$ cat config.mk
export PLATFORM = asap7
export DESIGN_NAME = ps2_gamepad_decoder
export DESIGN_NICKNAME = d
export VERILOG_FILES = /design/src/rtl/nes_input_pkg.sv /design/src/rtl/ps2_frame_receiver.sv /design/src/rtl/ps2_gamepad_decoder.sv
export SDC_FILE = /design/constraint.sdc
export NUM_CORES = 1
export LEC_CHECK = 0
export BUFFER_PORTS_ARGS = -buffer_cell BUFx4_ASAP7_75t_R
export CORE_MARGIN = 2
export CORE_UTILIZATION = 65
export CORNER = TC
export DETAILED_ROUTE_END_ITERATION = 7
export GPL_TIMING_DRIVEN = 0
export PLACE_DENSITY = 0.85
export SYNTH_ARGS = -nofsm -noshare
export SYNTH_HDL_FRONTEND = slang
export SYNTH_SLANG_ARGS = --single-unit
$ cat constraint.sdc
# times in ps, capacitances in fF
create_clock -name clk_i -period 760 [get_ports clk_i]
set_clock_uncertainty 15 [all_clocks]
set_input_delay 152 -clock clk_i [delete_from_list [all_inputs] [get_ports clk_i]]
set_output_delay 152 -clock clk_i [all_outputs]
set_load 2 [all_outputs]
$ cat src/rtl/nes_input_pkg.sv
// Shared constants for the PS/2-to-NES gamepad path: button bit positions,
// scan codes, receiver state encoding and the scan-code-to-button lookup.
package nes_input_pkg;

    // Bit positions in the NES controller vector (1 = pressed)
    localparam logic [2:0] BTN_A      = 3'd0;
    localparam logic [2:0] BTN_B      = 3'd1;
    localparam logic [2:0] BTN_SELECT = 3'd2;
    localparam logic [2:0] BTN_START  = 3'd3;
    localparam logic [2:0] BTN_UP     = 3'd4;
    localparam logic [2:0] BTN_DOWN   = 3'd5;
    localparam logic [2:0] BTN_LEFT   = 3'd6;
    localparam logic [2:0] BTN_RIGHT  = 3'd7;

    // Prefix bytes
    localparam logic [7:0] SC_EXT = 8'hE0;
    localparam logic [7:0] SC_BRK = 8'hF0;

    // Key codes (arrow keys are only meaningful after SC_EXT)
    localparam logic [7:0] SC_KEY_A      = 8'h22;
    localparam logic [7:0] SC_KEY_B      = 8'h1A;
    localparam logic [7:0] SC_KEY_SELECT = 8'h59;
    localparam logic [7:0] SC_KEY_START  = 8'h5A;
    localparam logic [7:0] SC_KEY_UP     = 8'h75;
    localparam logic [7:0] SC_KEY_DOWN   = 8'h72;
    localparam logic [7:0] SC_KEY_LEFT   = 8'h6B;
    localparam logic [7:0] SC_KEY_RIGHT  = 8'h74;

    typedef enum logic [1:0] {
        RX_IDLE   = 2'd0,
        RX_DATA   = 2'd1,
        RX_PARITY = 2'd2,
        RX_STOP   = 2'd3
    } rx_state_t;

    typedef struct packed {
        logic       hit;
        logic [2:0] idx;
    } key_map_t;

    // Map (extended flag, code) to a button; non-extended arrow codes are
    // keypad keys and deliberately stay unmapped.
    function automatic key_map_t map_key(input logic ext, input logic [7:0] code);
        key_map_t m;
        m.hit = 1'b1;
        m.idx = BTN_A;
        case ({ext, code})
            {1'b0, SC_KEY_A}:      m.idx = BTN_A;
            {1'b0, SC_KEY_B}:      m.idx = BTN_B;
            {1'b0, SC_KEY_SELECT}: m.idx = BTN_SELECT;
            {1'b0, SC_KEY_START}:  m.idx = BTN_START;
            {1'b1, SC_KEY_UP}:     m.idx = BTN_UP;
            {1'b1, SC_KEY_DOWN}:   m.idx = BTN_DOWN;
            {1'b1, SC_KEY_LEFT}:   m.idx = BTN_LEFT;
            {1'b1, SC_KEY_RIGHT}:  m.idx = BTN_RIGHT;
            default:               m.hit = 1'b0;
        endcase
        return m;
    endfunction

endpackage

$ cat src/rtl/ps2_frame_receiver.sv
// PS/2 frame receiver: synchroniser, falling-edge detect, start/data/parity/
// stop FSM and inter-edge timeout. Emits one-cycle byte_valid/error pulses.
module ps2_frame_receiver
    import nes_input_pkg::*;
#(
    parameter int CLK_FREQ_HZ = 100000000,
    parameter int TIMEOUT_US  = 200,
    parameter int SYNC_STAGES = 2
) (
    input  logic       clk_i,
    input  logic       arstn_i,
    input  logic       ps2_clk_i,
    input  logic       ps2_data_i,
    output logic [7:0] byte_o,
    output logic       byte_valid_o,
    output logic       error_o
);

    localparam int TIMEOUT_CYCLES = CLK_FREQ_HZ / 1000000 * TIMEOUT_US;
    localparam int TW             = $clog2(TIMEOUT_CYCLES + 1);

    logic [SYNC_STAGES-1:0] clk_sync_reg;
    logic [SYNC_STAGES-1:0] data_sync_reg;
    logic                   clk_prev_reg;
    rx_state_t              state_reg, state_next;
    logic [7:0]             shift_reg;
    logic [2:0]             bit_cnt_reg;
    logic                   parity_ok_reg;
    logic [TW-1:0]          timeout_cnt_reg;
    logic [7:0]             code_reg;
    logic                   byte_valid_reg;
    logic                   error_reg;

    logic ps2_clk_s, ps2_data_s, fall, expire;
    logic start_bit, shift_en, parity_en, stop_en, frame_ok;

    // Synchronisers idle at 1 so reset release never looks like a falling edge
    always_ff @(posedge clk_i or negedge arstn_i) begin
        if (!arstn_i) begin
            clk_sync_reg  <= '1;
            data_sync_reg <= '1;
            clk_prev_reg  <= 1'b1;
        end else begin
            clk_sync_reg  <= {clk_sync_reg[SYNC_STAGES-2:0], ps2_clk_i};
            data_sync_reg <= {data_sync_reg[SYNC_STAGES-2:0], ps2_data_i};
            clk_prev_reg  <= ps2_clk_s;
        end
    end

    assign ps2_clk_s  = clk_sync_reg[SYNC_STAGES-1];
    assign ps2_data_s = data_sync_reg[SYNC_STAGES-1];
    assign fall       = clk_prev_reg & ~ps2_clk_s;
    // Expiry takes priority over a coincident fall; that fall is seen from IDLE
    assign expire     = (state_reg != RX_IDLE) && (timeout_cnt_reg == '0);

    // FSM state register
    always_ff @(posedge clk_i or negedge arstn_i) begin
        if (!arstn_i) state_reg <= RX_IDLE;
        else          state_reg <= state_next;
    end

    // FSM next-state logic: one step per PS/2 clock fall
    always_comb begin
        state_next = state_reg;
        if (expire) begin
            state_next = (fall && !ps2_data_s) ? RX_DATA : RX_IDLE;
        end else if (fall) begin
            case (state_reg)
                RX_IDLE:   if (!ps2_data_s) state_next = RX_DATA;
                RX_DATA:   if (bit_cnt_reg == 3'd7) state_next = RX_PARITY;
                RX_PARITY: state_next = RX_STOP;
                RX_STOP:   state_next = RX_IDLE;
                default:   state_next = RX_IDLE;
            endcase
        end
    end

    // FSM output decode: per-bit datapath strobes
    always_comb begin
        start_bit = fall && !ps2_data_s && ((state_reg == RX_IDLE) || expire);
        shift_en  = fall && !expire && (state_reg == RX_DATA);
        parity_en = fall && !expire && (state_reg == RX_PARITY);
        stop_en   = fall && !expire && (state_reg == RX_STOP);
        frame_ok  = ps2_data_s && parity_ok_reg;
    end

    // Datapath: shifter, bit counter, parity check, timeout and result pulses
    always_ff @(posedge clk_i or negedge arstn_i) begin
        if (!arstn_i) begin
            shift_reg       <= '0;
            bit_cnt_reg     <= '0;
            parity_ok_reg   <= 1'b0;
            timeout_cnt_reg <= '0;
            code_reg        <= '0;
            byte_valid_reg  <= 1'b0;
            error_reg       <= 1'b0;
        end else begin
            if (fall)
                timeout_cnt_reg <= TW'(TIMEOUT_CYCLES);
            else if (state_reg != RX_IDLE && timeout_cnt_reg != '0)
                timeout_cnt_reg <= timeout_cnt_reg - TW'(1);
            if (start_bit)
                bit_cnt_reg <= '0;
            if (shift_en) begin
                shift_reg   <= {ps2_data_s, shift_reg[7:1]};
                bit_cnt_reg <= bit_cnt_reg + 3'd1;
            end
            if (parity_en)
                parity_ok_reg <= ^{shift_reg, ps2_data_s};
            byte_valid_reg <= stop_en && frame_ok;
            error_reg      <= expire || (stop_en && !frame_ok);
            if (stop_en && frame_ok)
                code_reg <= shift_reg;
        end
    end

    assign byte_o       = code_reg;
    assign byte_valid_o = byte_valid_reg;
    assign error_o      = error_reg;

endmodule

$ cat src/rtl/ps2_gamepad_decoder.sv
// PS/2 keyboard to NES controller vector. Tracks E0/F0 prefixes, maps keys
// to buttons and holds their state. Optional SOCD filter: PS2_SOCD_FILTER_EN.
module ps2_gamepad_decoder
    import nes_input_pkg::*;
#(
    parameter int CLK_FREQ_HZ = 100000000,
    parameter int TIMEOUT_US  = 200,
    parameter int SYNC_STAGES = 2
) (
    input  logic       clk_i,
    input  logic       arstn_i,
    input  logic       ps2_clk_i,
    input  logic       ps2_data_i,
    output logic [7:0] buttons_o,
    output logic       scan_valid_o,
    output logic [7:0] scan_code_o,
    output logic       frame_error_o
);

    logic [7:0] rx_byte;
    logic       rx_valid;
    logic       rx_error;
    logic       ext_reg;
    logic       brk_reg;
    logic [7:0] held_reg;
    key_map_t   key;

    ps2_frame_receiver #(
        .CLK_FREQ_HZ (CLK_FREQ_HZ),
        .TIMEOUT_US  (TIMEOUT_US),
        .SYNC_STAGES (SYNC_STAGES)
    ) u_rx (
        .clk_i        (clk_i),
        .arstn_i      (arstn_i),
        .ps2_clk_i    (ps2_clk_i),
        .ps2_data_i   (ps2_data_i),
        .byte_o       (rx_byte),
        .byte_valid_o (rx_valid),
        .error_o      (rx_error)
    );

    assign key = map_key(ext_reg, rx_byte);

    // Prefix tracking and held-button state, acting on each received byte
    always_ff @(posedge clk_i or negedge arstn_i) begin
        if (!arstn_i) begin
            ext_reg  <= 1'b0;
            brk_reg  <= 1'b0;
            held_reg <= '0;
        end else if (rx_error) begin
            ext_reg <= 1'b0;
            brk_reg <= 1'b0;
        end else if (rx_valid) begin
            if (rx_byte == SC_EXT) begin
                ext_reg <= 1'b1;
            end else if (rx_byte == SC_BRK) begin
                brk_reg <= 1'b1;
            end else begin
                if (key.hit)
                    held_reg[key.idx] <= ~brk_reg;
                ext_reg <= 1'b0;
                brk_reg <= 1'b0;
            end
        end
    end

`ifdef PS2_SOCD_FILTER_EN
    // Opposing directions held together cancel; held_reg stays unfiltered
    always_comb begin
        buttons_o = held_reg;
        if (held_reg[BTN_UP] && held_reg[BTN_DOWN]) begin
            buttons_o[BTN_UP]   = 1'b0;
            buttons_o[BTN_DOWN] = 1'b0;
        end
        if (held_reg[BTN_LEFT] && held_reg[BTN_RIGHT]) begin
            buttons_o[BTN_LEFT]  = 1'b0;
            buttons_o[BTN_RIGHT] = 1'b0;
        end
    end
`else
    assign buttons_o = held_reg;
`endif

    assign scan_valid_o  = rx_valid;
    assign scan_code_o   = rx_byte;
    assign frame_error_o = rx_error;

endmodule

Yosys cells after proc, flatten, opt, wreduce, memory -nomap -nowiden --
Index checks and enable logic that the tools add are counted.
Storage, ports and cells: register bits 54, output and inout port bits 18, bits of input ports 4, word-level logic and storage cells 96
Operators by class: $lt $le $gt $ge 2, reductions and logical operators 31, add/subtract/negate cells 2, equality and inequality tests 18, multiplexer cells 23, bitwise logic cells 6
Operators by type and width (count):
- 9-bit equality test, second input constant | 4
- 15-bit 2-to-1 mux | 2
- 3-bit one-hot mux with 7 select lines | 1
- 9-bit by 7-bit equality test with 1-bit output, second input constant | 2
- 8-bit equality test, second input constant | 2
- 15-bit zero test | 1
- 15-bit nonzero test | 1
- 15-bit by 1-bit subtractor with 15-bit output, second input constant | 1
- 1-bit logical AND | 12
- 1-bit 2-to-1 mux | 11
- 2-bit nonzero test | 5
- 9-bit by 5-bit equality test with 1-bit output, second input constant | 1
- 9-bit by 6-bit equality test with 1-bit output, second input constant | 1
- 9-bit XOR reduction | 1
- 8-bit bitwise mux | 1
- 2-bit 2-to-1 mux | 4
- 2-bit one-hot mux with 4 select lines | 1
- 8-bit OR reduction | 1
- 3-bit 2-to-1 mux | 2
- 1-bit NOT | 5
- 5-bit AND reduction | 1
- 2-bit equality test, second input constant | 2
- 3-bit by 4-bit less-than comparator with 1-bit output, second input constant | 1
- 2-bit AND reduction | 2
- 14 further kinds | 17

Depth between registers and ports, before layout --
Gate-level depths: netlist of run 1.
word-level depth 7, depth in mapped cells 9, mapped depth without buffers 6

Hierarchy --
From an unflattened synthesis of run 1, not the netlist that was laid out.
Unflattened totals: cells, all modules 304, area, all modules 44.586 µm²
Modules (own cells, without submodules):
- ps2_frame_receiver | seq. area each 16.680 µm², instances 1, area an instance 33.447 µm², cells each 213
- ps2_gamepad_decoder | seq. area each 3.791 µm², instances 1, area an instance 11.139 µm², cells each 91

Worst setup path before layout of run 1 --
Ideal clock, no wire load.
kind register -> register, from register u_rx.timeout_cnt_reg[0], to register u_rx.timeout_cnt_reg[10], path buffers 1, stages on the path, launching flop included 8, slack 450.7 ps, period minus slack after synthesis 309.3 ps, library setup time 25.6 ps, arrival time 268.7 ps, data required time 719.4 ps, cells stage by stage DFFASRHQNx1 -> AND3x1 -> AND4x1 -> AOI22x1 -> BUFx3 -> NAND2x1 -> XNOR2x2 -> NAND2x1
Between the ends: longest elaborated chain between the ends 3, elaborated cells between the ends (all ways) 6, classes of those cells add/sub (1); mux (2); reduce/logical (3)
RTL lines:
- start: declaration | RTL line ps2_frame_receiver.sv:29 | logic [TW-1:0] timeout_cnt_reg;
- start signal: assignment | RTL line ps2_frame_receiver.sv:99 | timeout_cnt_reg <= TW'(TIMEOUT_CYCLES);
- start signal: assignment | RTL line ps2_frame_receiver.sv:101 | timeout_cnt_reg <= timeout_cnt_reg - TW'(1);
- 15-bit by 1-bit subtractor with 15-bit output / 15-bit nonzero test (equally long branches) | RTL line ps2_frame_receiver.sv:101, ps2_frame_receiver.sv:100
- 15-bit 2-to-1 mux / 1-bit logical AND (equally long branches) | RTL line ps2_frame_receiver.sv:100 | else if (state_reg != RX_IDLE && timeout_cnt_reg != '0)
- 15-bit 2-to-1 mux / 2-bit nonzero test (equally long branches)
Several ways; a longest one is shown, not always the timed one. The select of a mux whose other input is x is not followed. A chain may end at the register's enable or synchronous reset.

Final worst setup path of run 1 --
from register u_rx.code_reg[0] (netlist: u_rx.byte_o[0]), to output scan_code_o[0]
RTL lines:
- start: declaration | RTL line ps2_frame_receiver.sv:30 | logic [7:0] code_reg;
- start signal: assignment | RTL line ps2_frame_receiver.sv:113 | code_reg <= shift_reg;
- end: declaration | RTL line ps2_gamepad_decoder.sv:16 | output logic [7:0] scan_code_o,
No word-level cell between the ends.

==> flow_summary.yaml, run 1 <==
global_route:
  grt_first_pass_wirelength_um: 1110
  first_global_vias: 2433
  grt_overflow_total: 0
  pin_count_of_the_biggest_net_entering_global_routing: 55
  global_route.usage.total_pct: 5.48
clock_network:
  cts_post_setup_buffers_inserted: 0
  clock_latency_ps: 59
  register_clock_pin_slew_on_the_reported_worst_setup_and_hold_paths_ps: 49
  clock_path_buffers: 2
  cts-hold-fix-buffers: 0
  cts-resized-gates: 0
  cts_made_buffers: 5
  clock_sink_count: 54
  cts_max_level: 2
  clk_root_buffer_cell: "BUFx2_ASAP7_75t_R"
  cts_tree: "done"
detailed_routing:
  m3_length_um: 337
  routedWlPerCell_um: 1.55
  drt_first_pass_iters: 3
  detail_route.vias_per_cell: 6.34
  post-route-drc-count: 0
  routed_wl_um: 652
  m4_wirelength_um: 49
  antenna_violating_nets_post_route: 0
  drt-initial-drc-count: 78
  via_count: 2670
  m2_length_um: 244
timing:
  fin_ws_ps: 379
  timing.fmax_mhz: 2620
  rsz0062_at_grt: "false"
  slew_headroom_pct: 54.5
  timing_worst_slew_pin_value_ps: 146
  slew_viol_final: 0
  finalCritPeriodShare_pct: 50.2
  timing.final.setup_violations: 0
  timing_hold_violations_final: 0
  timing.final.crit_period_ps: 381
  setup_total_negative_slack_ps: 0
setup_path:
  crit_path_max_incr_delay_ps: 64
  worst-setup-path-type: "reg -> out"
  worstPathBufferInverterCount: 3
  critical-path-slowest-cell: "DFFASRHQNx1_ASAP7_75t_R"
  crit_path_cell_trace: "BUFx2 > INVx1 > BUFx4"
  worst_setup_path_end_kind: "primary output"
  critPathArrivalTime_ps: 214
  timing.critical_path.fanout_max: 8
  setup.worst_path.start_class: "flip-flop"
  worst_path_dominant_cell_family: "buffers and inverters"
  critPathRequiredTime_ps: 593
logic_synthesis:
  synth_ff_type: "DFFASRHQNx1_ASAP7_75t_R"
  synth.ff_latch_count: 54
  post_synth_num_cell_types: 36
  synth-warning-count: 1
  ys_async_sr_fraction_pct: 100
  postSynthAreaPerCell_um2: 0.151
  synth-seq-area-share_pct: 48.1
  synthCells: 281
  syn-cell-area_um2: 42.6
run_status:
  outcome: "finished clean"
die:
  die_area_um2: 146
  die_x_um: 12.1
  floorplan.core_area_um2: 62.6
  floorplan.io_pins: 22
  fp-row-count: 29
  floorplan.initialDensity_pct: 68.0
  die_h_um: 12.1
finish:
  multi_input_comb_area_um2: 19.3
  final.fill_count: 295
  final_util_pct: 79.2
  syn2layout_area_growth_pct: 16.4
  final_nets: 366
  final-seq-area_um2: 20.5
  finish.instance_area_um2: 49.5
  largest_register_ff_count: 15
  antenna_diode_count: 0
  layout.cells.non_filler: 421
  share_of_final_layout_standard_cells_stronger_than_drive_strength_1_pct: 32.0
placed_design:
  count_of_buffers_inserted_at_the_top_level_ports: 21
  dp_hpwl_um: 504
  post_dp_cell_area_um2: 48.7
  dpl.cell_count: 413
  worst_slack_at_placement_ps: 426
  place_congestion: 0.551
pwr:
  power.leakage_uw: 0.0365
  max_rail_drop_vdd_v: 0.00158
  power.density_cell_area_nw_per_um2: 7060
min_path:
  hold_path_class: "reg -> reg"
job:
  cap_violations: 0
[final timing paths]
| kind | from | to | slack [ps] | cells after the start |
|---|---|---|---|---|
| min | u_rx.clk_sync_reg[0]$_DFF_PN1_ | u_rx.clk_sync_reg[1]$_DFF_PN1_ | 29 | 1 |
| max | u_rx.byte_o[0]$_DFFE_PN0P_ | scan_code_o[0] | 379 | 3 |
| max in group asynchronous | arstn_i | u_rx.data_sync_reg[1]$_DFF_PN1_ | 554 | 1 |
| min reg2reg | u_rx.clk_sync_reg[0]$_DFF_PN1_ | u_rx.clk_sync_reg[1]$_DFF_PN1_ | 29 | 1 |
| min in group asynchronous | arstn_i | buttons_o[6]$_DFFE_PN0P_ | 90 | 1 |
| max reg2reg | u_rx.timeout_cnt_reg[0]$_DFFE_PN0P_ | u_rx.timeout_cnt_reg[10]$_DFFE_PN0P_ | 418 | 7 |
[cell families after synthesis]
family | after synthesis | share of synthesized area, %
compound gates | 51 | 13.0
flops | 54 | 48.1
xor+xnor | 17 | 6.41
other cells | 1 | 0.103
buf+inv | 41 | 6.37
simple gates | 117 | 26.0
[cells in the final DEF (no fill, tap or decap), types with 11 or more instances in the layout]
master                    n
AND2x2_ASAP7_75t_R       22
AND3x1_ASAP7_75t_R       22
AOI21x1_ASAP7_75t_R      11
BUFx4_ASAP7_75t_R        21
DFFASRHQNx1_ASAP7_75t_R  54
INVx1_ASAP7_75t_R        27
NAND2x1_ASAP7_75t_R      19
NOR2x1_ASAP7_75t_R       18
OA21x2_ASAP7_75t_R       26
OR3x1_ASAP7_75t_R        14
TIEHIx1_ASAP7_75t_R      54
XNOR2x2_ASAP7_75t_R      12
[cell type report]
type	instances	area share, %
Buffer	11	2.68
Clock buffer	7	1.50
Clock inverter	1	0.177
Inverter	30	2.80
Multi-Input combinational cell	185	39.0
Sequential cell	54	41.3
Tap cell	58	3.41
Tie cell	54	4.77
Timing Repair Buffer	21	4.33
[layer usage]
layer  vias to the layer above  GRT usage [%]  part of all wire [%]
M1                        1047              -                     -
M3                         129           11.4                    52
M7                           -              0                     0
M4                          24           1.50                   7.5
M2                        1470           12.3                    37
M5                           0           1.49                   3.1
M6                           0              0                     0
[Yosys cell counts, types with 2 or more instances]
cell type	instances	area (um^2)
DFFASRHQNx1_ASAP7_75t_R	54	20.5
INVx1_ASAP7_75t_R	27	1.18
OA21x2_ASAP7_75t_R	26	2.65
AND2x2_ASAP7_75t_R	22	1.92
AND3x1_ASAP7_75t_R	22	1.92
NAND2x1_ASAP7_75t_R	19	1.66
NOR2x1_ASAP7_75t_R	18	1.57
OR3x1_ASAP7_75t_R	14	1.22
XNOR2x2_ASAP7_75t_R	12	1.92
AOI21x1_ASAP7_75t_R	11	1.28
AND4x1_ASAP7_75t_R	9	0.919
AND5x1_ASAP7_75t_R	5	0.583
XOR2x2_ASAP7_75t_R	5	0.802
AO21x1_ASAP7_75t_R	4	0.350
BUFx6f_ASAP7_75t_R	4	0.583
OAI21x1_ASAP7_75t_R	4	0.467
BUFx2_ASAP7_75t_R	3	0.219
BUFx3_ASAP7_75t_R	3	0.262
INVx2_ASAP7_75t_R	2	0.117
[metrics by stage]
stage | power (uW) | hold slack, ps
global placement | 307 | 32.1
floorplan | 281 | 31.6
detailed placement | 309 | 32.5
global route | 363 | 30.8
finish | 350 | 29.4
CTS | 351 | 29.9
[where the power goes]
group	switching (uW)	internal [uW]	total (uW)	leakage (uW)
sequential	30.1	107	137	0.00901
clock	25.6	17.3	43.0	0.000989
combinational	72.9	97.1	170	0.0265
total	129	221	350	0.0365
(Power assumes the default switching activity.)
==> run 2, diff against run 1 <==
--- a/config.mk
+++ b/config.mk
@@ -7,11 +7,11 @@
 export LEC_CHECK = 0
 export BUFFER_PORTS_ARGS = -buffer_cell BUFx4_ASAP7_75t_R
 export CORE_MARGIN = 2
-export CORE_UTILIZATION = 65
+export CORE_UTILIZATION = 55
 export CORNER = TC
 export DETAILED_ROUTE_END_ITERATION = 7
 export GPL_TIMING_DRIVEN = 0
-export PLACE_DENSITY = 0.85
+export PLACE_DENSITY = 0.76
 export SYNTH_ARGS = -nofsm -noshare
 export SYNTH_HDL_FRONTEND = slang
 export SYNTH_SLANG_ARGS = --single-unit
==> constraint.sdc (replaced) <==
# times in ps, capacitances in fF
create_clock -name clk_i -period 328 [get_ports clk_i]
set_clock_uncertainty 15 [all_clocks]
set_input_delay 65.6 -clock clk_i [delete_from_list [all_inputs] [get_ports clk_i]]
set_output_delay 65.6 -clock clk_i [all_outputs]
set_load 2 [all_outputs]
==> run 2 against run 1 <==
  * Register-to-register slack worse by 420 ps
  * Non-clock buffer count up 9
  * Sequential power up 130%
  * Global-route usage down 0.49 points
  * Critical path depth up 4
  * Final cell count up 3.1%
  * Count of clock-buffer cells in the layout unchanged
  * Combinational power up 140%
  * Die area up 12%
  * Sequential share of layout area down 0.72 points
  * Routed wire length up 1.8%
  * Clock power up 130%
==> flow_summary.yaml, run 2 (same netlist as run 1, synthesis figures left out) <==
die:
  die_x_um: 12.8
  floorplan.core_area_um2: 72.8
  die_h_um: 12.8
  fp-row-count: 31
  die_area_um2: 164
  floorplan.io_pins: 22
  floorplan.initialDensity_pct: 58.5
timing:
  timing.hold.ws_ps: 5.88
  timing.final.setup_violations: 0
  timing_worst_slew_pin_value_ps: 131
  slew_viol_final: 0
  rsz0062_at_grt: "true"
  timing_hold_violations_final: 0
  slew_headroom_pct: 59.0
  timing.final.crit_period_ps: 327
  finalCritPeriodShare_pct: 99.8
  timing.fmax_mhz: 3060
  setup_total_negative_slack_ps: 0
global_route:
  global_route.usage.total_pct: 4.98
  grt_overflow_total: 0
  pin_count_of_the_biggest_net_entering_global_routing: 55
  grt_first_pass_wirelength_um: 1110
  first_global_vias: 2447
min_path:
  hold_path_class: "in -> async"
setup_path:
  register_to_register_setup_slack_ps: 0.8
  worst_setup_path_end_kind: "flip-flop"
  setup.worst_path.start: "u_rx.timeout_cnt_reg[11]$_DFFE_PN0P_"
  r2r-start: "u_rx.timeout_cnt_reg[11]$_DFFE_PN0P_"
  critical-path-slowest-cell: "DFFASRHQNx1_ASAP7_75t_R"
  timing.critical_path.fanout_max: 10
  critical_path.reg2reg.endpoint: "u_rx.bit_cnt_reg[0]$_DFFE_PN0P_"
  worst_r2r_path_depth: 7
  critPathArrivalTime_ps: 358
  crit_path_max_incr_delay_ps: 77
  critPathRequiredTime_ps: 358
  setup.worst_path.start_class: "flip-flop"
  worst-setup-path-type: "reg -> reg"
  crit_path_cell_trace: "AND4x1 > OA21x2 > AND5x1 > OR4x2 > BUFx6f > AND3x1 > AO21x2"
placed_design:
  dp_hpwl_um: 503
  place_congestion: 0.543
  count_of_buffers_inserted_at_the_top_level_ports: 21
detailed_routing:
  routed_wl_um: 664
  drt_first_pass_iters: 4
  via_count: 2722
  detail_route.vias_per_cell: 6.27
  antenna_violating_nets_post_route: 0
  drt-initial-drc-count: 58
  post-route-drc-count: 0
  routedWlPerCell_um: 1.53
finish:
  final_nets: 375
  antenna_diode_count: 0
  largest_register_ff_count: 15
  final-seq-area_um2: 20.5
  syn2layout_area_growth_pct: 18.5
  multi_input_comb_area_um2: 19.3
  final_cell_mix: "DFFASRHQNx1_ASAP7_75t_R (54), TIEHIx1_ASAP7_75t_R (54), INVx1_ASAP7_75t_R (27), OA21x2_ASAP7_75t_R (26)"
  share_of_final_layout_standard_cells_stronger_than_drive_strength_1_pct: 33.6
  final.fill_count: 399
  final_util_pct: 69.3
clock_network:
  cts_made_buffers: 5
  cts-resized-gates: 0
  clk_root_buffer_cell: "BUFx2_ASAP7_75t_R"
  register_clock_pin_slew_on_the_reported_worst_setup_and_hold_paths_ps: 49
  clock_sink_count: 54
  clock_path_buffers: 2
  cts_max_level: 2
  clock_latency_ps: 60
  cts_tree: "done"
pwr:
  max_rail_drop_vdd_v: 0.00373
  power.density_cell_area_nw_per_um2: 16300
  power.leakage_uw: 0.0377
run_status:
  outcome: "finished clean"
job:
  cap_violations: 0
[run 2: cell types whose count changed in the layout (fill, tap and decap cells not counted)]
cell,previous run,this run
BUFx3_ASAP7_75t_R,3,10
BUFx2_ASAP7_75t_R,8,10
[run 2: final cells by class]
cell class / count / area share [%]
sequential: 54 / 40.6
multi-input combinational: 185 / 38.3
timing repair buffer: 30 / 5.75
tie: 54 / 4.68
tap: 62 / 3.59
inverter: 30 / 2.75
buffer: 11 / 2.63
clock buffer: 7 / 1.47
clock inverter: 1 / 0.174
[run 2: worst max-delay path by stage]
stage | cells past startpoint | slack (ps) | to
after detailed placement | 7 | -2 | u_rx.timeout_cnt_reg[10]$_DFFE_PN0P_
after floorplan | 7 | 19 | u_rx.timeout_cnt_reg[10]$_DFFE_PN0P_
after global routing | 7 | -0.9 | u_rx.bit_cnt_reg[0]$_DFFE_PN0P_
final | 7 | 0.8 | u_rx.bit_cnt_reg[0]$_DFFE_PN0P_
after CTS | 7 | 1 | u_rx.timeout_cnt_reg[10]$_DFFE_PN0P_
after global placement | 7 | -3 | u_rx.timeout_cnt_reg[10]$_DFFE_PN0P_
[run 2: repair_timing]
item                                    in CTS  in global routing
pin swaps                                    0                  1
endpoints found under the hold margin        2                  0
setup buffers                                3                  4
endpoints found under the setup margin       5                  7
hold buffers                                 2                  0
[run 2: through the flow]
stage	cells	instance area [um^2]	setup slack, ps	total power, uW
detailed placement	417	48.8	-2.10	718
finish	434	50.4	0.788	822
floorplan	334	44.9	18.7	651
global route	434	50.4	-0.853	853
global placement	417	48.8	-2.74	712
CTS	430	50.1	1.37	819
[run 2: report_power, final]
part / internal, uW / total [uW] / leakage, uW / switching [uW]
combinational: 235 / 411 / 0.0277 / 176
clock: 40.2 / 101 / 0.000989 / 61.0
sequential: 247 / 310 / 0.00901 / 62.7
[run 2: routing by layer]
layer	vias to the layer above	wire length [um]	GRT usage (%)	share of wire [%]
M5	0	14	1.14	2.1
M6	0	0	0	0
M2	1517	260	11.3	39
M4	19	61	1.59	9.2
M7	-	0	0	0
M1	1065	-	-	-
M3	121	328	10.2	49
[run 2: critical path: cells and delay by family, from the launching register on]
| kind | cells | cell delay (ps) |
|---|---|---|
| AND/OR/NAND/NOR | 4 | 145 |
| flip-flops | 1 | 77 |
| AO/OA/AOI/OAI | 2 | 49 |
| buffers and inverters | 1 | 23 |
==> run 3, diff against run 2 <==
--- a/config.mk
+++ b/config.mk
@@ -7,11 +7,12 @@
 export LEC_CHECK = 0
 export BUFFER_PORTS_ARGS = -buffer_cell BUFx4_ASAP7_75t_R
 export CORE_MARGIN = 2
-export CORE_UTILIZATION = 55
+export CORE_UTILIZATION = 60
 export CORNER = TC
+export CTS_CLUSTER_SIZE = 24
 export DETAILED_ROUTE_END_ITERATION = 7
 export GPL_TIMING_DRIVEN = 0
-export PLACE_DENSITY = 0.76
+export PLACE_DENSITY = 0.79
 export SYNTH_ARGS = -nofsm -noshare
 export SYNTH_HDL_FRONTEND = slang
 export SYNTH_SLANG_ARGS = --single-unit
==> constraint.sdc (replaced) <==
# times in ps, capacitances in fF
create_clock -name clk_i -period 330 [get_ports clk_i]
set_clock_uncertainty 15 [all_clocks]
set_input_delay 66 -clock clk_i [delete_from_list [all_inputs] [get_ports clk_i]]
set_output_delay 66 -clock clk_i [all_outputs]
set_load 2 [all_outputs]
==> run 3 against run 2 <==
  * Non-clock buffer count shrank 1
  * Power is 0.73% lower
  * Sequential share of layout area rose by 0.13 points
  * Global-route usage rose by 0.44 points
  * Fmax up 0.53%
  * Highest routed layer unchanged
==> flow_summary.yaml, run 3 (same netlist as run 1, synthesis figures left out) <==
die:
  floorplan.core_area_um2: 67.8
  floorplan.io_pins: 22
  fp-row-count: 30
  floorplan.initialDensity_pct: 62.8
  die_x_um: 12.4
  die_area_um2: 154
  die_h_um: 12.4
clock_network:
  cts_max_level: 2
  register_clock_pin_slew_on_the_reported_worst_setup_and_hold_paths_ps: 46
  cts_made_buffers: 5
  clock_sink_count: 54
  clk_root_buffer_cell: "BUFx2_ASAP7_75t_R"
  clock_latency_ps: 57
  clock_path_buffers: 2
  cts_tree: "done"
  cts-resized-gates: 0
pwr:
  comb_power_share_pct: 50.2
  p_int_uw: 520
  max_rail_drop_vdd_v: 0.00413
  switching_power_uw: 296
  clkPwrFrac_pct: 12.0
  p_seq_share_pct: 37.9
  power.share.switching_pct: 36.3
  power.density_cell_area_nw_per_um2: 16200
  power.leakage_uw: 0.0375
detailed_routing:
  drt_first_pass_iters: 2
  post-route-drc-count: 0
  antenna_violating_nets_post_route: 0
  via_count: 2676
  drt-initial-drc-count: 76
  routed_wl_um: 667
  detail_route.vias_per_cell: 6.21
  routedWlPerCell_um: 1.55
setup_path:
  worst_setup_path_end_kind: "flip-flop"
  critPathArrivalTime_ps: 348
  worst-setup-path-type: "reg -> reg"
  register_to_register_setup_slack_ps: 5
  setup.worst_path.start_class: "flip-flop"
  critPathRequiredTime_ps: 353
  r2r-start: "u_rx.timeout_cnt_reg[3]$_DFFE_PN0P_"
  timing.critical_path.fanout_max: 10
  worst_r2r_path_depth: 7
  critical_path.reg2reg.endpoint: "u_rx.timeout_cnt_reg[10]$_DFFE_PN0P_"
timing:
  timing_worst_slew_pin_value_ps: 134
  timing.final.setup_violations: 0
  slew_headroom_pct: 58.3
  timing.fmax_mhz: 3070
  slew_viol_final: 0
  finalCritPeriodShare_pct: 98.6
  timing.final.crit_period_ps: 325
  timing_hold_violations_final: 0
  fin_ws_ps: 4.52
placed_design:
  worst_slack_at_placement_ps: -2.28
  post_dp_cell_area_um2: 48.8
  count_of_buffers_inserted_at_the_top_level_ports: 21
  dpl.cell_count: 415
  dp_hpwl_um: 497
  place_congestion: 0.544
global_route:
  pin_count_of_the_biggest_net_entering_global_routing: 55
  global_route.usage.total_pct: 5.43
  grt_overflow_total: 0
  grt_first_pass_wirelength_um: 1130
  first_global_vias: 2469
min_path:
  hold_path_class: "in -> reg"
  holdPathEnd: "u_rx.data_sync_reg[0]$_DFF_PN1_"
  hold_depth: 2
  min-delay-start: "ps2_data_i"
finish:
  finish.instance_area_um2: 50.3
  final_nets: 374
  final_cell_mix: "DFFASRHQNx1_ASAP7_75t_R (54), TIEHIx1_ASAP7_75t_R (54), INVx1_ASAP7_75t_R (27), OA21x2_ASAP7_75t_R (26)"
  layout.cells.non_filler: 431
  share_of_final_layout_standard_cells_stronger_than_drive_strength_1_pct: 33.4
  syn2layout_area_growth_pct: 18.1
  antenna_diode_count: 0
  final_util_pct: 74.1
  largest_register_ff_count: 15
job:
  cap_violations: 0
run_status:
  outcome: "finished clean"
[run 3: changes by cell type in the layout (fill, tap and decap cells not counted)]
cell / before / now
BUFx2_ASAP7_75t_R: 10 / 11
INVx4_ASAP7_75t_R: 2 / 1
BUFx3_ASAP7_75t_R: 10 / 9
[run 3: power groups by stage]
stage / combinational, uW / clock [uW] / sequential [uW]
2_1_floorplan: 335 / 0 / 312
5_1_grt: 429 / 104 / 314
3_5_place_dp: 391 / 0 / 321
4_1_cts: 405 / 99.6 / 309
6_report: 409 / 97.6 / 309
3_3_place_gp: 388 / 0 / 320
[run 3: area by class of cell]
cell class                      count  area, um^2
Buffer                             11        1.33
Tap cell                           60        1.75
Inverter                           30        1.39
Sequential cell                    54        20.5
Tie cell                           54        2.36
Multi-Input combinational cell    185        19.3
Clock buffer                        8       0.816
Timing Repair Buffer               29        2.81
Fill cell                         354        17.5
[run 3: critical path, cell delays in order, from the launching register on]
cell and delay, ps:
DFFASRHQNx1_ASAP7_75t_R 73, AND3x1_ASAP7_75t_R 41, AND4x1_ASAP7_75t_R 49, AOI22x1_ASAP7_75t_R 26, BUFx3_ASAP7_75t_R 35, NAND2x1_ASAP7_75t_R 16
XNOR2x2_ASAP7_75t_R 37, NAND2x1_ASAP7_75t_R 10
[run 3: metal layers]
metal / track usage (%) / part of all wire, % / up-vias / wire length [um]
M7: 0 / 0 / - / 0
M6: 0 / 0 / 0 / 0
M5: 1.13 / 2.4 / 0 / 16
M4: 1.41 / 8.2 / 15 / 55
M3: 10.8 / 51 / 122 / 338
M2: 13.1 / 39 / 1476 / 257
M1: - / - / 1063 / -
[run 3: worst max path at each step]
stage | startpoint | to | slack (ps)
floorplan | u_rx.timeout_cnt_reg[0]$_DFFE_PN0P_ | u_rx.timeout_cnt_reg[10]$_DFFE_PN0P_ | 21
global placement | u_rx.timeout_cnt_reg[0]$_DFFE_PN0P_ | u_rx.timeout_cnt_reg[10]$_DFFE_PN0P_ | -1
detailed placement | u_rx.timeout_cnt_reg[0]$_DFFE_PN0P_ | u_rx.timeout_cnt_reg[10]$_DFFE_PN0P_ | -2
CTS | u_rx.timeout_cnt_reg[3]$_DFFE_PN0P_ | u_rx.timeout_cnt_reg[10]$_DFFE_PN0P_ | 5
global route | u_rx.timeout_cnt_reg[6]$_DFFE_PN0P_ | u_rx.timeout_cnt_reg[4]$_DFFE_PN0P_ | -0.02
finish | u_rx.timeout_cnt_reg[3]$_DFFE_PN0P_ | u_rx.timeout_cnt_reg[10]$_DFFE_PN0P_ | 5
[run 3: what timing repair did]
action,4_1_cts,5_1_grt
setup buffers,3,3
setup endpoints to repair,3,4
endpoints found under the hold margin,2,0
gates cloned,0,0
hold buffers,2,0
[run 3: through the flow]
step	hold WS, ps	power [uW]	TNS [ps]
detailed placement	32.6	712	-2.28
global route	6.04	847	-0.0217
global placement	31.8	708	-1.39
finish	9.88	816	0
CTS	8.56	814	0
floorplan	24.3	647	0
